This design was run with a modified .lib file in place of the original IHP SG13G2 PDK's. Gate delays, capacitances and power were changed (see the excerpt below), so these are not the results of the original IHP SG13G2. The PDK's .lef, .gds and wire RC files are unchanged.

## src/rtl/packer_pkg.sv

```systemverilog
// Shared types and constants for the RGB24 -> 32-bit AXI4-Stream packer.
package packer_pkg;

  localparam int unsigned WORD_W     = 32;
  localparam int unsigned WORD_BYTES = WORD_W / 8;
  localparam int unsigned PIX_W      = 24;

  typedef logic [1:0] phase_t;

  localparam logic [WORD_BYTES-1:0] KEEP_1B = 4'b0001;
  localparam logic [WORD_BYTES-1:0] KEEP_2B = 4'b0011;
  localparam logic [WORD_BYTES-1:0] KEEP_3B = 4'b0111;
  localparam logic [WORD_BYTES-1:0] KEEP_4B = 4'b1111;

  typedef struct packed {
    logic [WORD_W-1:0]     tdata;
    logic [WORD_BYTES-1:0] tkeep;
    logic                  tlast;
    logic                  tuser;
  } out_word_t;

  // Bytes left pending in the residue before a pixel is packed at phase p.
  function automatic logic [1:0] residue_bytes(input phase_t p);
    case (p)
      2'd1:    residue_bytes = 2'd3;
      2'd2:    residue_bytes = 2'd2;
      2'd3:    residue_bytes = 2'd1;
      default: residue_bytes = 2'd0;
    endcase
  endfunction

endpackage

```

## src/rtl/axis_fifo2.sv

```systemverilog
// Two-entry word FIFO; entry 0 is the output head, accepts up to two pushes per cycle.
module axis_fifo2
  import packer_pkg::*;
(
  input  logic       clk_i,
  input  logic       rst_i,
  input  logic [1:0] push_cnt_i,
  input  out_word_t  push0_i,
  input  out_word_t  push1_i,
  input  logic       pop_i,
  output out_word_t  head_o,
  output logic       valid_o,
  output logic [1:0] free_o
);

  out_word_t e0_q, e0_d, e1_q, e1_d;
  logic      v0_q, v0_d, v1_q, v1_d;
  logic      pop;

  assign pop     = pop_i && v0_q;
  assign head_o  = e0_q;
  assign valid_o = v0_q;
  // Free slots as seen by this cycle's push, counting a same-cycle pop.
  assign free_o  = 2'd2 - (2'(v0_q) + 2'(v1_q)) + 2'(pop);

  always_comb begin
    e0_d = '0;
    e1_d = '0;
    v0_d = 1'b0;
    v1_d = 1'b0;
    if (pop) begin
      if (v1_q) begin
        e0_d = e1_q;
        v0_d = 1'b1;
      end
    end else begin
      e0_d = e0_q;
      v0_d = v0_q;
      e1_d = e1_q;
      v1_d = v1_q;
    end
    // Append new words behind whatever survived the pop; empty slots stay zero.
    if (!v0_d) begin
      if (push_cnt_i >= 2'd1) begin
        e0_d = push0_i;
        v0_d = 1'b1;
      end
      if (push_cnt_i >= 2'd2) begin
        e1_d = push1_i;
        v1_d = 1'b1;
      end
    end else if (!v1_d && (push_cnt_i >= 2'd1)) begin
      e1_d = push0_i;
      v1_d = 1'b1;
    end
  end

  always_ff @(posedge clk_i or posedge rst_i) begin
    if (rst_i) begin
      e0_q <= '0;
      e1_q <= '0;
      v0_q <= 1'b0;
      v1_q <= 1'b0;
    end else begin
      e0_q <= e0_d;
      e1_q <= e1_d;
      v0_q <= v0_d;
      v1_q <= v1_d;
    end
  end

endmodule

```

## src/rtl/rgb24_axis_packer.sv

```systemverilog
// Packs 24-bit RGB pixels four-into-three onto a 32-bit AXI4-Stream with sof->tuser, eol->tlast.
// Define PACKER_PIXEL_COUNT_EN to add the pix_count accepted-pixel counter port.
module rgb24_axis_packer
  import packer_pkg::*;
#(
  parameter int unsigned DATA_W = 32
) (
  input  logic                  aclk,
  input  logic                  areset,
  input  logic [7:0]            r,
  input  logic [7:0]            g,
  input  logic [7:0]            b,
  input  logic                  valid,
  input  logic                  sof,
  input  logic                  eol,
  output logic                  in_stream_ready,
  output logic [DATA_W-1:0]     out_stream_tdata,
  output logic [DATA_W/8-1:0]   out_stream_tkeep,
  output logic                  out_stream_tlast,
  output logic                  out_stream_tuser,
  output logic                  out_stream_tvalid,
  input  logic                  out_stream_tready
`ifdef PACKER_PIXEL_COUNT_EN
  ,
  output logic [31:0]           pix_count
`endif
);

  phase_t              phase_q, phase_d, phase_eff;
  logic [PIX_W-1:0]    res_q, res_d, res_use;
  logic                sof_pend_q, sof_pend_d;
  logic [1:0]          res_n;
  logic [2*PIX_W-1:0]  cat;
  logic                accept;
  logic [1:0]          push_cnt;
  logic [1:0]          fifo_free;
  out_word_t           w0, w1, head;

  assign in_stream_ready = !areset && (fifo_free >= 2'd2);
  assign accept          = valid && in_stream_ready;

  // A sof pixel restarts the group: phase 0 and stale residue dropped.
  assign phase_eff = sof ? 2'd0 : phase_q;
  assign res_use   = sof ? '0 : res_q;
  assign res_n     = residue_bytes(phase_eff);
  assign cat       = ({24'd0, b, g, r} << {res_n, 3'b000}) | {24'd0, res_use};

  always_comb begin
    phase_d    = phase_q;
    res_d      = res_q;
    sof_pend_d = sof_pend_q;
    push_cnt   = 2'd0;
    w0         = '0;
    w1         = '0;
    if (accept) begin
      w0.tdata = cat[31:0];
      w0.tkeep = KEEP_4B;
      w0.tuser = sof || sof_pend_q;
      w1.tdata = {16'd0, cat[47:32]};
      if (eol) begin
        phase_d = 2'd0;
        res_d   = '0;
        case (phase_eff)
          2'd0: begin
            push_cnt = 2'd1;
            w0.tkeep = KEEP_3B;
            w0.tlast = 1'b1;
          end
          2'd1: begin
            push_cnt = 2'd2;
            w1.tkeep = KEEP_2B;
            w1.tlast = 1'b1;
          end
          2'd2: begin
            push_cnt = 2'd2;
            w1.tkeep = KEEP_1B;
            w1.tlast = 1'b1;
          end
          default: begin
            push_cnt = 2'd1;
            w0.tlast = 1'b1;
          end
        endcase
      end else begin
        phase_d = phase_t'(phase_eff + 2'd1);
        if (phase_eff == 2'd0) begin
          res_d = cat[23:0];
        end else begin
          push_cnt = 2'd1;
          res_d    = {8'd0, cat[47:32]};
        end
      end
      // tuser rides on the first word that carries the sof pixel's bytes.
      sof_pend_d = (push_cnt != 2'd0) ? 1'b0 : (sof || sof_pend_q);
    end
  end

  always_ff @(posedge aclk or posedge areset) begin
    if (areset) begin
      phase_q    <= 2'd0;
      res_q      <= '0;
      sof_pend_q <= 1'b0;
    end else begin
      phase_q    <= phase_d;
      res_q      <= res_d;
      sof_pend_q <= sof_pend_d;
    end
  end

  axis_fifo2 u_fifo (
    .clk_i      (aclk),
    .rst_i      (areset),
    .push_cnt_i (push_cnt),
    .push0_i    (w0),
    .push1_i    (w1),
    .pop_i      (out_stream_tvalid && out_stream_tready),
    .head_o     (head),
    .valid_o    (out_stream_tvalid),
    .free_o     (fifo_free)
  );

  assign out_stream_tdata = head.tdata;
  assign out_stream_tkeep = head.tkeep;
  assign out_stream_tlast = head.tlast;
  assign out_stream_tuser = head.tuser;

`ifdef PACKER_PIXEL_COUNT_EN
  logic [31:0] cnt_q, cnt_d;

  always_comb begin
    cnt_d = cnt_q;
    if (accept) begin
      cnt_d = sof ? 32'd1 : cnt_q + 32'd1;
    end
  end

  always_ff @(posedge aclk or posedge areset) begin
    if (areset) begin
      cnt_q <= '0;
    end else begin
      cnt_q <= cnt_d;
    end
  end

  assign pix_count = cnt_q;
`endif

endmodule
```

## config.mk

```make
export PLATFORM = ihp-sg13g2
export DESIGN_NAME = rgb24_axis_packer
export DESIGN_NICKNAME = d
export VERILOG_FILES = /design/src/rtl/packer_pkg.sv /design/src/rtl/axis_fifo2.sv /design/src/rtl/rgb24_axis_packer.sv
export SDC_FILE = /design/constraint.sdc
export NUM_CORES = 1
export LEC_CHECK = 0
export BUFFER_PORTS_ARGS = -buffer_cell sg13g2_buf_2
export CAP_MARGIN = 25
export CELL_PAD_IN_SITES_DETAIL_PLACEMENT = 2
export CELL_PAD_IN_SITES_GLOBAL_PLACEMENT = 2
export CORE_UTILIZATION = 40
export CTS_CLUSTER_DIAMETER = 100
export CTS_CLUSTER_SIZE = 5
export DETAILED_ROUTE_END_ITERATION = 12
export LIB_FILES = /design/modified/sg13g2_stdcell_typ_1p20V_25C.lib
export PLACE_DENSITY = 0.92
export RECOVER_POWER = 50
export SLEW_MARGIN = 0
export SYNTH_ARGS = -nofsm -noshare
export SYNTH_HDL_FRONTEND = slang
export SYNTH_HIERARCHICAL = 1
export SYNTH_SLANG_ARGS = --single-unit
```

## constraint.sdc

```tcl
create_clock -name aclk -period 5.45 [get_ports aclk]
set_input_delay 1.09 -clock aclk [delete_from_list [all_inputs] [get_ports aclk]]
set_output_delay 1.09 -clock aclk [all_outputs]
set_load 0.005 [all_outputs]
```

## ihp-sg13g2_excerpts/config.mk

```make
# Excerpt of ihp-sg13g2/config.mk
# The design's config.mk overrides what is set with ?=.
export DONT_USE_CELLS += \
sg13g2_lgcp_1 \
sg13g2_sighold \
sg13g2_slgcp_1 \
sg13g2_dfrbp_2
export MIN_ROUTING_LAYER    ?= Metal2
export MAX_ROUTING_LAYER    ?= Metal5
```

## ihp-sg13g2_excerpts/tech.lef

```lef
# Excerpt of ihp-sg13g2/lef/sg13g2_tech.lef
LAYER Metal1
  TYPE ROUTING ;
  DIRECTION HORIZONTAL ;
  PITCH 0.42 ;
  WIDTH 0.16 ;
END Metal1
LAYER Metal2
  TYPE ROUTING ;
  DIRECTION VERTICAL ;
  PITCH 0.48 ;
  WIDTH 0.20 ;
END Metal2
LAYER Metal3
  TYPE ROUTING ;
  DIRECTION HORIZONTAL ;
  PITCH 0.42 ;
  WIDTH 0.20 ;
END Metal3
LAYER Metal4
  TYPE ROUTING ;
  DIRECTION VERTICAL ;
  PITCH 0.48 ;
  WIDTH 0.20 ;
END Metal4
LAYER Metal5
  TYPE ROUTING ;
  DIRECTION HORIZONTAL ;
  PITCH 0.42 ;
  WIDTH 0.20 ;
END Metal5
# Excerpt of ihp-sg13g2/lef/sg13g2_stdcell.lef
SITE CoreSite
  CLASS CORE ;
  SIZE 0.48 BY 3.78 ;
END CoreSite
```

## ihp-sg13g2_excerpts/setRC.tcl

```tcl
# Excerpt of ihp-sg13g2/setRC.tcl
# Resistance in kohm and capacitance in pF, per um of wire. Final timing uses extracted values instead.
set_layer_rc -layer Metal2 -resistance 2.53519E-03 -capacitance 1.69121E-04
set_layer_rc -layer Metal3 -resistance 1.54329E-03 -capacitance 1.82832E-04
set_layer_rc -layer Metal4 -resistance 6.31424E-04 -capacitance 1.66454E-04
set_layer_rc -layer Metal5 -resistance 6.84051E-04 -capacitance 8.57431E-05
set_wire_rc -signal -resistance 2.07259E-03 -capacitance 1.73072E-04
set_wire_rc -clock -resistance 2.48603E-03 -capacitance 1.44812E-04
```

## ihp-sg13g2_excerpts/modified/cells.lib

```liberty
/* modified .lib (not the original values) */
/* Excerpt of the modified library that the flow read. It holds, for a selection of cell families,
   the type with the most instances after synthesis (run 1). Some cells of the worst setup path
   after synthesis (run 1) are included. Some of that path's arcs have their delay table, with only
   the index points near the path's slews and loads. The other tables are samples, cut to their
   first index points. Other cells, attributes and tables are omitted. */
/* /design/modified/sg13g2_stdcell_typ_1p20V_25C.lib (modified) */
library (sg13g2_stdcell_typ_1p20V_25C) {
  delay_model : table_lookup;
  capacitive_load_unit (1,pf);
  leakage_power_unit : "1pW";
  time_unit : "1ns";
  voltage_unit : "1V";
  input_threshold_pct_fall : 50;
  input_threshold_pct_rise : 50;
  nom_voltage : 1.2;
  output_threshold_pct_fall : 50;
  output_threshold_pct_rise : 50;
  slew_lower_threshold_pct_fall : 20;
  slew_lower_threshold_pct_rise : 20;
  slew_upper_threshold_pct_fall : 80;
  slew_upper_threshold_pct_rise : 80;
  power_lut_template (POWER_7x7ds1) {
    variable_1 : input_transition_time;
    variable_2 : total_output_net_capacitance;
  }
  lu_table_template (TIMING_DELAY_7x7ds1) {
    variable_1 : input_net_transition;
    variable_2 : total_output_net_capacitance;
  }
  power_lut_template (passive_POWER_7x1ds1) {
    variable_1 : input_transition_time;
  }
  cell (sg13g2_a21oi_1) {
    area : 9.072;
    pin (Y) {
      direction : "output";
      function : "!((A1*A2)+B1)";
      max_capacitance : 0.3;
      timing () {
        related_pin : "A2";
        timing_sense : negative_unate;
        timing_type : combinational;
        cell_rise (TIMING_DELAY_7x7ds1) {
          index_1 ("0.174, 0.3294");
          index_2 ("0.001, 0.0234");
          values ( \
            "0.127173, 0.314295", \
            "0.155397, 0.376627" \
          );
        }
      }
    }
    pin (A1) {
      direction : "input";
      capacitance : 0.00337559;
    }
    pin (A2) {
      direction : "input";
      capacitance : 0.00341543;
    }
    pin (B1) {
      direction : "input";
      capacitance : 0.00322368;
    }
  }
  cell (sg13g2_a22oi_1) {
    area : 10.8486;
    cell_leakage_power : 72.2098;
    pin (Y) {
      direction : "output";
      function : "!((A1*A2)+(B1*B2))";
      max_capacitance : 0.3;
      internal_power () {
        related_pin : "B2";
        rise_power (POWER_7x7ds1) {
          index_1 ("0.0186, 0.0966, 0.174");
          index_2 ("0.001, 0.0234");
          values ( \
            "0.0055776, 0.00610428", \
            "0.00500683, 0.0056169", \
            "0.00511978, 0.00557507" \
          );
        }
      }
    }
    pin (A1) {
      direction : "input";
      capacitance : 0.00347604;
    }
    pin (A2) {
      direction : "input";
      capacitance : 0.00346717;
    }
    pin (B1) {
      direction : "input";
      capacitance : 0.00340241;
    }
    pin (B2) {
      direction : "input";
      capacitance : 0.00337724;
    }
  }
  cell (sg13g2_and2_1) {
    area : 9.072;
    cell_leakage_power : 77.0616;
    pin (X) {
      direction : "output";
      function : "(A*B)";
      max_capacitance : 0.3;
      timing () {
        related_pin : "B";
        timing_sense : positive_unate;
        timing_type : combinational;
        cell_rise (TIMING_DELAY_7x7ds1) {
          index_1 ("0.0186, 0.0966, 0.174");
          index_2 ("0.001, 0.0234, 0.039");
          values ( \
            "0.124721, 0.245884, 0.322603", \
            "0.179136, 0.301689, 0.378506", \
            "0.216234, 0.340894, 0.417812" \
          );
        }
      }
    }
    pin (A) {
      direction : "input";
      capacitance : 0.0033816;
    }
    pin (B) {
      direction : "input";
      capacitance : 0.00337304;
    }
  }
  cell (sg13g2_buf_2) {
    area : 9.072;
    cell_leakage_power : 118.004;
    pin (X) {
      direction : "output";
      function : "A";
      max_capacitance : 0.6;
    }
    pin (A) {
      direction : "input";
      capacitance : 0.00264545;
    }
  }
  cell (sg13g2_buf_4) {
    area : 14.5152;
    pin (X) {
      direction : "output";
      function : "A";
      max_capacitance : 1.2;
      timing () {
        related_pin : "A";
        timing_sense : positive_unate;
        timing_type : combinational;
        cell_fall (TIMING_DELAY_7x7ds1) {
          index_1 ("0.0186, 0.0966, 0.174");
          index_2 ("0.001, 0.0936, 0.156");
          values ( \
            "0.111776, 0.226696, 0.290086", \
            "0.178723, 0.295448, 0.359119", \
            "0.2229, 0.34336, 0.406973" \
          );
        }
      }
    }
    pin (A) {
      direction : "input";
      capacitance : 0.00373917;
    }
  }
  cell (sg13g2_dfrbpq_1) {
    area : 48.9888;
    cell_leakage_power : 224.627;
    pin (Q) {
      direction : "output";
      function : "IQ";
      max_capacitance : 0.3;
      timing () {
        related_pin : "CLK";
        timing_sense : non_unate;
        timing_type : rising_edge;
        cell_rise (TIMING_DELAY_7x7ds1) {
          index_1 ("0.0186, 0.0966");
          index_2 ("0.001, 0.0234");
          values ( \
            "0.2204, 0.312394", \
            "0.273375, 0.36618" \
          );
        }
      }
    }
    pin (CLK) {
      direction : "input";
      capacitance : 0.00415452;
      internal_power () {
        rise_power (passive_POWER_7x1ds1) {
          index_1 ("0.0186, 0.0966, 0.174");
          values ( \
            "0.0153551, 0.0148181, 0.0148548" \
          );
        }
      }
    }
    pin (D) {
      direction : "input";
      capacitance : 0.00212943;
    }
    pin (RESET_B) {
      direction : "input";
      capacitance : 0.00762999;
    }
    ff (IQ,IQN) {
      clear : "RESET_B'";
      clocked_on : "CLK";
      next_state : "D";
    }
  }
  cell (sg13g2_inv_1) {
    area : 5.4432;
    cell_leakage_power : 41.5821;
    pin (Y) {
      direction : "output";
      function : "!(A)";
      max_capacitance : 0.3;
    }
    pin (A) {
      direction : "input";
      capacitance : 0.00318287;
    }
  }
  cell (sg13g2_inv_2) {
    area : 7.2576;
    pin (Y) {
      direction : "output";
      function : "!(A)";
      max_capacitance : 0.6;
      timing () {
        related_pin : "A";
        timing_sense : negative_unate;
        timing_type : combinational;
        cell_fall (TIMING_DELAY_7x7ds1) {
          index_1 ("0.0186, 0.0966, 0.174");
          index_2 ("0.001, 0.0468");
          values ( \
            "0.0256081, 0.106067", \
            "0.0506428, 0.173529", \
            "0.0635841, 0.223761" \
          );
        }
      }
    }
    pin (A) {
      direction : "input";
      capacitance : 0.00629912;
    }
  }
  cell (sg13g2_mux2_1) {
    area : 18.144;
    cell_leakage_power : 145.34;
    pin (X) {
      direction : "output";
      function : "(!S*A0)+(S*A1)";
      max_capacitance : 0.3;
      timing () {
        related_pin : "A0";
        timing_sense : positive_unate;
        timing_type : combinational;
        cell_rise (TIMING_DELAY_7x7ds1) {
          index_1 ("0.0186, 0.0966, 0.174");
          index_2 ("0.001, 0.0234");
          values ( \
            "0.080873, 0.153164", \
            "0.117227, 0.189858", \
            "0.141965, 0.215511" \
          );
        }
      }
    }
    pin (A0) {
      direction : "input";
      capacitance : 0.00280836;
    }
    pin (A1) {
      direction : "input";
      capacitance : 0.00291346;
    }
    pin (S) {
      direction : "input";
      capacitance : 0.00510081;
    }
  }
  cell (sg13g2_nand2_1) {
    area : 7.2576;
    cell_leakage_power : 42.2477;
    pin (Y) {
      direction : "output";
      function : "!(A*B)";
      max_capacitance : 0.3;
      internal_power () {
        related_pin : "B";
        rise_power (POWER_7x7ds1) {
          index_1 ("0.0186, 0.0966");
          index_2 ("0.001, 0.0234");
          values ( \
            "0.00368285, 0.0039614", \
            "0.00339483, 0.00370439" \
          );
        }
      }
    }
    pin (A) {
      direction : "input";
      capacitance : 0.00357855;
    }
    pin (B) {
      direction : "input";
      capacitance : 0.00369287;
    }
  }
  cell (sg13g2_nand3b_1) {
    area : 12.7008;
    pin (Y) {
      direction : "output";
      function : "!(!A_N*B*C)";
      max_capacitance : 0.3;
      timing () {
        related_pin : "C";
        timing_sense : negative_unate;
        timing_type : combinational;
        cell_fall (TIMING_DELAY_7x7ds1) {
          index_1 ("0.0966, 0.174, 0.3294");
          index_2 ("0.001, 0.0234");
          values ( \
            "0.122719, 0.326809", \
            "0.146779, 0.36436", \
            "0.180363, 0.42894" \
          );
        }
      }
    }
    pin (A_N) {
      direction : "input";
      capacitance : 0.00275597;
    }
    pin (B) {
      direction : "input";
      capacitance : 0.00368663;
    }
    pin (C) {
      direction : "input";
      capacitance : 0.0037074;
    }
  }
  cell (sg13g2_nor2_1) {
    area : 7.2576;
    cell_leakage_power : 63.8511;
    pin (Y) {
      direction : "output";
      function : "!(A+B)";
      max_capacitance : 0.3;
    }
    pin (A) {
      direction : "input";
      capacitance : 0.00383126;
    }
    pin (B) {
      direction : "input";
      capacitance : 0.00367802;
    }
  }
  cell (sg13g2_nor2_2) {
    area : 10.8864;
    pin (Y) {
      direction : "output";
      function : "!(A+B)";
      max_capacitance : 0.3;
      timing () {
        related_pin : "A";
        timing_sense : negative_unate;
        timing_type : combinational;
        cell_fall (TIMING_DELAY_7x7ds1) {
          index_1 ("0.0186, 0.0966");
          index_2 ("0.001, 0.0234");
          values ( \
            "0.0359401, 0.0772417", \
            "0.0743126, 0.139788" \
          );
        }
      }
    }
    pin (A) {
      direction : "input";
      capacitance : 0.00731218;
    }
    pin (B) {
      direction : "input";
      capacitance : 0.00706144;
    }
  }
  cell (sg13g2_o21ai_1) {
    area : 9.072;
    cell_leakage_power : 62.0536;
    pin (Y) {
      direction : "output";
      function : "!((A1+A2)*B1)";
      max_capacitance : 0.3;
      timing () {
        related_pin : "A1";
        timing_sense : negative_unate;
        timing_type : combinational;
        cell_rise (TIMING_DELAY_7x7ds1) {
          index_1 ("0.0186, 0.0966, 0.174");
          index_2 ("0.001, 0.0234, 0.039");
          values ( \
            "0.116973, 0.391347, 0.579222", \
            "0.16686, 0.448056, 0.636426", \
            "0.199297, 0.496589, 0.685648" \
          );
        }
      }
    }
    pin (A1) {
      direction : "input";
      capacitance : 0.00360756;
    }
    pin (A2) {
      direction : "input";
      capacitance : 0.00357444;
    }
    pin (B1) {
      direction : "input";
      capacitance : 0.0034343;
    }
  }
  cell (sg13g2_or2_1) {
    area : 9.072;
    cell_leakage_power : 93.0649;
    pin (X) {
      direction : "output";
      function : "(A+B)";
      max_capacitance : 0.3;
      timing () {
        related_pin : "A";
        timing_sense : positive_unate;
        timing_type : combinational;
        cell_rise (TIMING_DELAY_7x7ds1) {
          index_1 ("0.0186, 0.0966, 0.174");
          index_2 ("0.001, 0.0234");
          values ( \
            "0.0834227, 0.181065", \
            "0.138425, 0.236841", \
            "0.173896, 0.273599" \
          );
        }
      }
    }
    pin (A) {
      direction : "input";
      capacitance : 0.0025675;
    }
    pin (B) {
      direction : "input";
      capacitance : 0.002389;
    }
  }
  cell (sg13g2_tielo) {
    area : 7.2576;
    cell_leakage_power : 39.9151;
    pin (L_LO) {
      direction : "output";
      function : "0";
    }
  }
  cell (sg13g2_xnor2_1) {
    area : 14.5152;
    cell_leakage_power : 103.227;
    pin (Y) {
      direction : "output";
      function : "!(A^B)";
      max_capacitance : 0.3;
      timing () {
        related_pin : "A";
        timing_sense : non_unate;
        timing_type : combinational;
        cell_rise (TIMING_DELAY_7x7ds1) {
          index_1 ("0.0186, 0.0966, 0.174");
          index_2 ("0.001, 0.0234");
          values ( \
            "0.0630995, 0.216241", \
            "0.0950478, 0.253556", \
            "0.114895, 0.285786" \
          );
        }
      }
    }
    pin (A) {
      direction : "input";
      capacitance : 0.00792672;
    }
    pin (B) {
      direction : "input";
      capacitance : 0.00717452;
    }
  }
}
```

The following results are with the modified .lib, not the original.
==> After elaboration in Yosys (flattened, before gate mapping) <==
Index checks and enable logic that the tools add are counted.
{ "op_classes": {"div": 0, "mul": 0, "n_shift": 1, "n_addsub": 4, "n_eq_ne": 3, "muxes": 35, "order_cmp": 3, "n_reduce_logical": 11, "n_bitwise": 1} }
{ "ops": {"columns": ["cell", "count"], "rows": [
  ["$mux 38", 9],
  ["$mux 24", 3],
  ["$or 48x24->48", 1],
  ["$shl 24x5->48", 1],
  ["$mux 21", 1],
  ["$mux 2", 6],
  ["$mux 1", 11],
  ["$pmux 2 s3", 1],
  ["$pmux 3 s2", 1],
  ["$logic_and 1x1->1", 5],
  ["$mux 5", 1],
  ["$eq 2x2->1 const B", 2],
  ["$ge 2x2->1 const B", 2],
  ["$mux 4", 1],
  ["$mux 3", 1],
  ["$add 1x1->2", 1],
  ["$add 2x1->2", 1],
  ["$add 2x1->2 const B", 1],
  ["$eq 2x1->1 const B", 1],
  ["$ge 2x1->1 const B", 1],
  ["$logic_not 1->1", 2],
  ["$logic_not 2->1", 1],
  ["$reduce_bool 2->1", 1],
  ["$reduce_or 2->1", 1],
  ["other kinds (2)", 2]
]} }
{ "word_totals": {"ram_bits": 0, "latch_bits": 0, "memories": 0, "elab_cells": 71, "ff_bits": 105, "mem_bits_ro": 0} }

==> Depth between registers and ports, before layout <==
Gate-level depths: netlist (run 1).
{ "logic_depth": {"ltp_word": 12, "ltp_mapped": 16} }

==> By module <==
The synthesis (run 1) kept the hierarchy.
{ "modules_own_cells": {"columns": ["mod", "area_each_um2", "cells_per_inst", "instances"], "rows": [
  ["axis_fifo2", 8112.6, 464, 1],
  ["rgb24_axis_packer", 4276.6, 321, 1]
]} }

==> Worst setup path before layout (run 1) <==
Ideal clock, no wire load.
{ "synth_path": {"path_type": "input to register", "startpoint": "in out_stream_tready", "endpoint": "reg u_fifo/e1_q[10] (netlist bit)", "path_slack_ps": 863, "cell_stages": 16, "required_ps": 5240, "arrival_time_ps": 4377, "cell_sequence": "and2_1 buf_8 inv_2 buf_1 a21oi_1 nand3b_1 buf_4 buf_1 nor3_1 buf_8 nor2_2 nand3b_1 buf_8 buf_16 nor2_2 a221oi_1"} }
{ "synth_lines": {"columns": ["element", "line_no", "source"], "rows": [
  ["start, declared", "rgb24_axis_packer.sv:22", "input logic out_stream_tready"],
  ["end signal, assigned", "axis_fifo2.sv:61", "e1_q <= '0;"],
  ["end signal, assigned", "axis_fifo2.sv:66", "e1_q <= e1_d;"],
  ["end, declared", "axis_fifo2.sv:16", "out_word_t e0_q, e0_d, e1_q, e1_d;"]
]} }

==> Cells and area after synthesis (run 1), for the excerpt's cell types <==
{ "synth_cells_by_type": {"columns": ["cell", "count", "total_area_um2"], "rows": [
  ["nand2_1", 107, 776.6],
  ["dfrbpq_1", 105, 5143.8],
  ["a22oi_1", 84, 911.3],
  ["a21oi_1", 64, 580.6],
  ["nor2_1", 44, 319.3],
  ["nor2_2", 32, 348.4],
  ["o21ai_1", 31, 281.2],
  ["buf_2", 26, 235.9],
  ["mux2_1", 19, 344.7],
  ["and2_1", 17, 154.2],
  ["buf_4", 12, 174.2],
  ["inv_1", 8, 43.5],
  ["xnor2_1", 3, 43.5],
  ["nand3b_1", 3, 38.1],
  ["or2_1", 2, 18.1],
  ["inv_2", 1, 7.3],
  ["tielo", 1, 7.3],
  ["other types (16)", 226, 2961.1],
  ["total", 785, 12389.2]
]} }

==> Worst setup path after synthesis (run 1), arc by arc <==
Ideal clock, no wire load.
{ "synth_path_start": {"path_type": "input to register", "input_arrival_ns": 1.0900} }
{ "synth_arcs": {"columns": ["cell", "arc", "edge_in_out", "in_slew_ns", "fanout", "load_cap_pF", "cell_delay_ns"], "rows": [
  ["and2_1", "B -> X", "rise -> rise", 0.0000, 1, 0.0088, 0.1538],
  ["buf_8", "A -> X", "rise -> rise", 0.0902, 8, 0.0465, 0.1944],
  ["inv_2", "A -> Y", "rise -> fall", 0.0702, 4, 0.0090, 0.0612],
  ["buf_1", "A -> X", "fall -> fall", 0.0426, 10, 0.0351, 0.2589],
  ["a21oi_1", "A2 -> Y", "fall -> rise", 0.2056, 2, 0.0068, 0.1827],
  ["nand3b_1", "C -> Y", "rise -> fall", 0.1448, 3, 0.0099, 0.2222],
  ["buf_4", "A -> X", "fall -> fall", 0.1654, 10, 0.0368, 0.2644],
  ["buf_1", "A -> X", "fall -> fall", 0.0845, 10, 0.0371, 0.2999],
  ["nor3_1", "A -> Y", "fall -> rise", 0.2166, 3, 0.0158, 0.4013],
  ["buf_8", "A -> X", "rise -> rise", 0.3683, 8, 0.0328, 0.3113],
  ["nor2_2", "A -> Y", "rise -> fall", 0.0804, 5, 0.0183, 0.1131],
  ["nand3b_1", "A_N -> Y", "fall -> fall", 0.1655, 1, 0.0085, 0.2466],
  ["buf_8", "A -> X", "fall -> fall", 0.1456, 10, 0.0759, 0.2564],
  ["buf_16", "A -> X", "fall -> fall", 0.0849, 10, 0.0688, 0.1913],
  ["nor2_2", "B -> Y", "fall -> rise", 0.0550, 1, 0.0033, 0.0733],
  ["a221oi_1", "C1 -> Y", "rise -> fall", 0.0680, 1, 0.0021, 0.0564]
]} }
{ "synth_capture": {"arrival_time_ns": 4.3772, "required_ns": 5.2400, "path_slack_ns": 0.8629} }

The following results are with the modified .lib, not the original.
==> results.json, run 1 <==
{
  "final.setup.tns_ns": 0,
  "cp-end-kind": "flip-flop",
  "wirelength_um": 38200,
  "die-width_um": 211,
  "finalSetupViolCount": 0,
  "routed.top_layer": "Metal5",
  "fin_area_um2": 13700,
  "cp.arrival_ns": 5.29,
  "place_congestion": 0.516,
  "placementRows": 46,
  "cts_tree": "done",
  "outcome": "finished, violations left",
  "num_vias": 7130,
  "hpwl_um": 27000,
  "clockRootBuffer": "buf_8",
  "viasPerCell": 7.59,
  "die_height_um": 211,
  "crit_path_top_delay_cell": "nand3b_1",
  "rsz0062_at_grt": "false",
  "grt_usage": 0.114,
  "cp.required_ns": 5.84,
  "cts_resized": 0,
  "violations": "fanout limit",
  "synth_area_per_cell_um2": 15.8,
  "skew_ns": 0.0307,
  "diodes": 0,
  "cpPeakStageDelay_ns": 0.59,
  "hold_viol": 0,
  "drv_fanout": 1,
  "dieArea_um2": 44500,
  "min_period_over_period": 0.899,
  "worst_slew_pin_slew_ns": 0.676,
  "min_path_type": "reg2reg",
  "numPortBuffers": 69,
  "coreArea_um2": 30500,
  "place_area_um2": 12900,
  "synth_area_um2": 12400,
  "grt_pass1_wl_um": 57800,
  "maxSlewViolCount": 0,
  "drive_gt1_frac": 0.117,
  "slew_headroom": 0.730,
  "post_drt_wl_per_cell_um": 40.6,
  "boundaryPins": 70,
  "grt_overflow_total": 0,
  "first_global_vias": 7347,
  "cp_max_fo": 8,
  "p_per_area_nw_per_um2": 358,
  "hold_buffers": 0,
  "max_cap_viol_count": 0,
  "cp-start-kind": "input port",
  "cts.sinks": 105,
  "crit_top_cell": "buf_1",
  "cts_buffers": 17,
  "crit_family": "buffers and inverters",
  "crit_chain": "buf_2, and2_1, inv_2, a21oi_1, nand3b_1, nor3_1, buf_1, buf_1, nor2_2, buf_1, buf_1, a22oi_1, a221oi_1",
  "wl_metal2_um": 19700,
  "start_util": 0.406,
  "first_pass_iters": 5,
  "fin_crit_ns": 4.90,
  "synthCells": 783,
  "fmax_ghz": 0.204,
  "dr.first_iter.drc_count": 502,
  "wl_metal3_um": 16100,
  "cts_setup_buffers": 0,
  "insertion_delay_ns": 0.63,
  "routed-wl-metal4_um": 2390,
  "layout.nets": 965,
  "grt_antenna_before_repair": 0,
  "ant_nets": 0,
  "n_tap_cell": 0,
  "power.static_leakage_nw": 732,
  "ir_drop_uv": 9230,
  "grt_max_degree": 17,
  "yosysWarnings": 4,
  "drc": 0,
  "areaGrowthSynthToFinish_pct": 10.6,
  "clkTransAtPathRegs_ns": 0.07,
  "h-tree-depth": 4,
  "cp.buffers_inverters": 6,
  "cts_max_path_buffers": 2,
  "path_class": "in2reg"
}
[final cells by class]
class,instances,area (µm²)
Multi-Input combinational cell,590,6020
Timing Repair Buffer,193,1480
Tie cell,19,138
Sequential cell,105,5140
Fill cell,2033,16800
Inverter,9,50.8
Clock buffer,24,851
[where the power goes]
part | internal [mW] | switching (mW) | total, mW
logic | 0.799 | 0.787 | 1.59
clock network | 0.719 | 0.289 | 1.01
registers | 2.12 | 0.179 | 2.30
[layer usage]
metal	vias to the layer above	global-route usage
Metal1	3236	-
Metal2	3557	0.299
Metal3	332	0.168
Metal4	5	0.00558
Metal5	-	0
[tightest hold or removal path, cell delays in order (launching register included)]
cell and delay [ns]:
dfrbpq_1 0.28, nand2_1 0.06, o21ai_1 0.09
[metrics by stage]
stage / worst slack, ns / power [mW] / cells / hold slack, ns / utilization
after floorplan: 0.885 / 3.57 / 801 / 0.423 / -
after global placement: 0.597 / 3.78 / 915 / 0.446 / 0.423
after detailed placement: 0.154 / 3.86 / 916 / 0.455 / 0.423
after CTS: 0.720 / 4.91 / 940 / 0.487 / 0.451
after global routing: 0.354 / 5.07 / 940 / 0.512 / 0.449
final: 0.550 / 4.89 / 940 / 0.482 / 0.449
[path summary, 6_finish.rpt]
kind / slack [ns] / startpoint / to / cells after the start
max: 0.55 / out_stream_tready / u_fifo/e1_q[21] / 13
min: 0.48 / res_q[20] / res_q[20] / 2
max reg2reg: 0.71 / u_fifo/valid_o / u_fifo/e1_q[21] / 12
min reg2reg: 0.48 / res_q[20] / res_q[20] / 2
max in group asynchronous: 2.77 / areset / u_fifo/head_o[17] / 4
min in group asynchronous: 1.34 / areset / u_fifo/e1_q[15] / 2
[layout by cell type, fill, tap and decap left out, types with 31 or more instances in the layout]
cell type    n
a21o_1      50
a21oi_1     64
a221oi_1    42
a22oi_1     84
buf_1      152
buf_2       41
dfrbpq_1   105
nand2_1    106
nand4_1     38
nor2_1      44
nor2_2      32
o21ai_1     31
[flip-flops by register name, indices dropped and copies added (netlist names)]
register	flops
res_q	24
u_fifo/e1_q	38
sof_pend_q	1
u_fifo/head_o	38
phase_q	2
u_fifo/valid_o	1
u_fifo/v1_q	1
Note: power is estimated with default switching activity, not from simulation.
==> inputs of run 2 (changes only) <==
--- a/config.mk
+++ b/config.mk
@@ -9,12 +9,13 @@
 export CAP_MARGIN = 25
 export CELL_PAD_IN_SITES_DETAIL_PLACEMENT = 2
 export CELL_PAD_IN_SITES_GLOBAL_PLACEMENT = 2
-export CORE_UTILIZATION = 40
+export CORE_ASPECT_RATIO = 0.8
+export CORE_UTILIZATION = 23
 export CTS_CLUSTER_DIAMETER = 100
 export CTS_CLUSTER_SIZE = 5
 export DETAILED_ROUTE_END_ITERATION = 12
 export LIB_FILES = /design/modified/sg13g2_stdcell_typ_1p20V_25C.lib
-export PLACE_DENSITY = 0.92
+export PLACE_DENSITY = 0.61
 export RECOVER_POWER = 50
 export SLEW_MARGIN = 0
 export SYNTH_ARGS = -nofsm -noshare
The following results are with the modified .lib, not the original.
==> run 2 against run 1 <==
- the flow still finishes with violations (fanout limit)
- global-route usage down 4.5 points
- largest power group unchanged
- critical path type unchanged
- count of clock-buffer cells in the layout unchanged
- utilization down 19 points
- wire length down 2.4%
- design area up 0.19%
==> results.json, run 2 (synthesized netlist as in run 1, its figures left out) <==
{
  "outcome": "finished, violations left",
  "violations": "fanout limit",
  "drv_fanout": 1,
  "hold_viol": 0,
  "clkTransAtPathRegs_ns": 0.07,
  "final_common_cell": "buf_1",
  "layout.nets": 966,
  "wirelength_um": 37300,
  "placementRows": 54,
  "rsz0062_at_grt": "false",
  "post-place-cells": 917,
  "max_cap_viol_count": 0,
  "skew_ns": 0.0112,
  "crit_family": "simple AND/OR/NAND/NOR gates",
  "min_path_type": "reg2reg",
  "grt_max_degree": 17,
  "seq_area_um2": 5140,
  "crit_path_top_delay_cell": "nor3_1",
  "cp.buffers_inverters": 4,
  "areaGrowthSynthToFinish_pct": 10.8,
  "first_global_vias": 7263,
  "grt_antenna_before_repair": 0,
  "viasPerCell": 6.94,
  "cp_max_fo": 8,
  "grt_usage": 0.0694,
  "hpwl_um": 29200,
  "finalSetupViolCount": 0,
  "cp.required_ns": 5.85,
  "routed-wl-metal4_um": 492,
  "drc": 0,
  "cp.arrival_ns": 4.58,
  "cp-end-kind": "flip-flop",
  "num_vias": 6528,
  "cp-start-kind": "input port",
  "die-width_um": 294,
  "final.setup.tns_ns": 0,
  "insertion_delay_ns": 0.62,
  "place_congestion": 0.470,
  "cts_tree": "done",
  "instances_no_fill": 941,
  "diodes": 0,
  "cts_resized": 0,
  "numPortBuffers": 69,
  "drive_gt1_frac": 0.119,
  "cts.sinks": 105,
  "power.static_leakage_nw": 1680,
  "fin_crit_ns": 4.18,
  "dr.first_iter.drc_count": 333,
  "fillers": 3833,
  "wl_metal2_um": 18600,
  "first_pass_iters": 4,
  "ir_drop_uv": 3760,
  "post_drt_wl_per_cell_um": 39.6,
  "slew_headroom": 0.670,
  "cts_max_path_buffers": 2,
  "dieArea_um2": 71300,
  "start_util": 0.234,
  "clockRootBuffer": "buf_8",
  "worst_slew_pin_slew_ns": 0.829,
  "boundaryPins": 70,
  "ant_nets": 0,
  "grt_overflow_total": 0,
  "path_class": "in2reg",
  "wl_metal3_um": 18200,
  "maxSlewViolCount": 0,
  "h-tree-depth": 4,
  "hold_buffers": 0,
  "cts_buffers": 17,
  "coreArea_um2": 52800,
  "min_period_over_period": 0.767,
  "layout_common_cells": "151 x buf_1, 106 x nand2_1, 105 x dfrbpq_1",
  "fmax_ghz": 0.239,
  "n_tap_cell": 0,
  "cpPeakStageDelay_ns": 0.78,
  "p_per_area_nw_per_um2": 354,
  "crit_chain": "buf_2, and2_1, inv_2, a21oi_1, nand3b_1, nor3_1, nor2_2, nand3b_1, buf_2, buf_1, nor2_2, a221oi_1",
  "die_height_um": 242,
  "grt_pass1_wl_um": 55500,
  "cts_setup_buffers": 0,
  "multiInputGateArea_um2": 6020
}
## run 2: power by group
part           internal, mW  switching [mW]  total, mW
Sequential             2.12           0.172       2.29
Clock                 0.718           0.292       1.01
Combinational         0.804           0.736       1.54
## run 2: area by class of cell
type / count / area share
tie cells: 19 / 0.0101
clock buffers: 24 / 0.0621
multi-input cells: 590 / 0.439
flip-flops and latches: 105 / 0.375
inverters: 9 / 0.00371
repair buffers: 194 / 0.109
## run 2: worst register-to-register path, stage by stage, from the launching register on
cell      delay (ns)
dfrbpq_1        0.32
and2_1          0.23
inv_2           0.14
a21oi_1         0.19
nand3b_1        0.33
nor3_1          0.78
nor2_2          0.37
nand3b_1        0.26
buf_2           0.36
buf_1           0.51
nor2_2          0.17
a221oi_1        0.09
## run 2: worst paths after layout
check	depth (start not counted)	start	end	slack, ns
min in group asynchronous	2	areset	u_fifo/v1_q	1.32
max	12	out_stream_tready	u_fifo/e1_q[27]	1.27
min reg2reg	2	res_q[21]	res_q[21]	0.48
min	2	res_q[21]	res_q[21]	0.48
max in group asynchronous	5	areset	u_fifo/head_o[10]	2.54
max reg2reg	11	u_fifo/valid_o	u_fifo/e1_q[27]	1.48
## run 2: per-stage QoR
step	utilization	hold slack (ns)	total power [mW]	instance area [µm²]	setup slack [ns]
6_report	0.260	0.478	4.85	13700	1.27
5_1_grt	0.260	0.519	5.06	13700	0.902
4_1_cts	0.261	0.484	4.90	13800	1.34
3_5_place_dp	0.245	0.455	3.89	12900	0.669
3_3_place_gp	0.245	0.441	3.87	12900	0.863
2_1_floorplan	-	0.423	3.57	12500	0.885
## run 2: per-layer routing
| layer | track usage | share of wire |
|---|---|---|
| Metal4 | 0.00162 | 0.013 |
| Metal3 | 0.123 | 0.49 |
| Metal2 | 0.156 | 0.50 |
| Metal5 | 0 | 0.00019 |
==> inputs of run 3 (changes only) <==
==> constraint.sdc (replaced) <==
create_clock -name aclk -period 4.3 [get_ports aclk]
set_input_delay 0.86 -clock aclk [delete_from_list [all_inputs] [get_ports aclk]]
set_output_delay 0.86 -clock aclk [all_outputs]
set_load 0.005 [all_outputs]
The following results are with the modified .lib, not the original.
==> run 3 against run 2 <==
- the run still ends with fanout limit unresolved
- setup slack got worse by 0.44 ns
- cell count is 1.2% higher
- sequential share of layout area is 0.60 points lower
- clock skew fell by 0.0055 ns
- total power grew 26%
- sequential cell count did not move
- utilization increased by 0.42 points
- largest power group unchanged
- design area grew 1.6%
==> results.json, run 3 (synthesized netlist as in run 1, its figures left out) <==
{
  "cp.arrival_ns": 3.87,
  "wl_metal3_um": 17700,
  "slew_headroom": 0.727,
  "place_area_um2": 13100,
  "cts_max_path_buffers": 2,
  "min_period_over_period": 0.807,
  "worst_slew_pin_slew_ns": 0.686,
  "violations": "fanout limit",
  "fmax_ghz": 0.288,
  "reg2reg_depth": 11,
  "placementRows": 54,
  "min_path_type": "reg2reg",
  "grt_overflow_total": 0,
  "layout.nets": 977,
  "grt_antenna_before_repair": 0,
  "outcome": "finished, violations left",
  "h-tree-depth": 4,
  "min_delay_worst_endpoint": "res_q[19]",
  "p_per_area_nw_per_um2": 440,
  "grt_pass1_wl_um": 55000,
  "cts_buffers": 17,
  "grt_usage": 0.0686,
  "place_congestion": 0.463,
  "cp-start-kind": "flip-flop",
  "ff2ff_setup_slack_ns": 0.83,
  "seq_area_um2": 5140,
  "cp-end-kind": "flip-flop",
  "hold_buffers": 0,
  "final.setup.tns_ns": 0,
  "dr.first_iter.drc_count": 241,
  "instances_no_fill": 952,
  "wl_metal2_um": 18500,
  "post-place-cells": 928,
  "finalSetupViolCount": 0,
  "ir_drop_uv": 6770,
  "hold_start": "res_q[19]",
  "numPortBuffers": 69,
  "num_vias": 6417,
  "grt_max_degree": 17,
  "skew_ns": 0.00571,
  "first_global_vias": 7213,
  "r2r-end": "u_fifo/e1_q[20]",
  "post_drt_wl_per_cell_um": 38.3,
  "final_core_util": 0.264,
  "hold_slack_ns": 0.486,
  "clkTransAtPathRegs_ns": 0.07,
  "clockRootBuffer": "buf_8",
  "areaGrowthSynthToFinish_pct": 12.6,
  "cts.sinks": 105,
  "fin_area_um2": 13900,
  "insertion_delay_ns": 0.62,
  "cp_max_fo": 8,
  "drv_fanout": 1,
  "path_class": "reg2reg",
  "start_util": 0.234,
  "fin_crit_ns": 3.47,
  "dp_slack_ns": 0.235,
  "rsz0062_at_grt": "false",
  "boundaryPins": 70,
  "diodes": 0,
  "die_height_um": 242,
  "drive_gt1_frac": 0.130,
  "maxSlewViolCount": 0,
  "cts_resized": 0,
  "cts_setup_buffers": 0,
  "final_common_cell": "buf_1",
  "n_tap_cell": 0,
  "timing.final.ws_setup_ns": 0.832,
  "ant_nets": 0,
  "power.static_leakage_nw": 1680,
  "first_pass_iters": 4,
  "drc": 0,
  "cts_tree": "done",
  "multiInputGateArea_um2": 6030,
  "die-width_um": 294,
  "wirelength_um": 36500,
  "hold_depth": 2,
  "layout_common_cells": "151 x buf_1, 106 x nand2_1, 105 x dfrbpq_1",
  "cp.required_ns": 4.70,
  "hpwl_um": 28900,
  "viasPerCell": 6.74,
  "routed-wl-metal4_um": 191,
  "coreArea_um2": 52800,
  "power_mw": 6.12,
  "fillers": 3811,
  "r2r-start": "u_fifo/valid_o",
  "max_cap_viol_count": 0,
  "hold_viol": 0,
  "dieArea_um2": 71300
}
run 3: cell count changes in the layout (fill, tap and decap cells not counted):
| cell | change |
|---|---|
| nor3_2 | +1 |
| buf_2 | +3 |
| nor3_1 | -1 |
| buf_8 | +8 |
run 3: worst max-delay path by stage:
stage,startpoint,end,slack (ns),cells after the start
2_1_floorplan,out_stream_tready,u_fifo/e1_q[10],0.03,16
3_3_place_gp,out_stream_tready,u_fifo/e1_q[20],0.36,12
3_5_place_dp,out_stream_tready,u_fifo/e1_q[26],0.24,12
4_1_cts,u_fifo/valid_o,u_fifo/e1_q[20],0.79,11
5_1_grt,u_fifo/valid_o,u_fifo/e1_q[24],0.50,11
6_report,u_fifo/valid_o,u_fifo/e1_q[20],0.83,11
run 3: final cells by class:
| cell class | instances | share of cell area |
|---|---|---|
| Timing Repair Buffer | 205 | 0.123 |
| Multi-Input combinational cell | 590 | 0.433 |
| Tie cell | 19 | 0.00990 |
| Inverter | 9 | 0.00365 |
| Clock buffer | 24 | 0.0611 |
| Sequential cell | 105 | 0.369 |
run 3: layer usage:
layer | track usage | share of wire | vias up
Metal1 | - | - | 3264
Metal2 | 0.156 | 0.51 | 3125
Metal3 | 0.121 | 0.49 | 28
Metal4 | 0 | 0.0052 | 0
Metal5 | 0 | 0 | -
run 3: critical path, cell delays in order, from the launching register on:
cell and delay (ns):
dfrbpq_1 0.36, and2_1 0.32, inv_2 0.11, a21oi_1 0.21
nand3b_1 0.31, buf_1 0.32, buf_1 0.36, buf_1 0.37
buf_1 0.31, nor2_1 0.29, nor2_2 0.13, a221oi_1 0.15
run 3: where the power goes:
part | switching [mW] | internal, mW
registers | 0.210 | 2.66
logic | 0.917 | 1.04
clock network | 0.377 | 0.911
total | 1.50 | 4.62
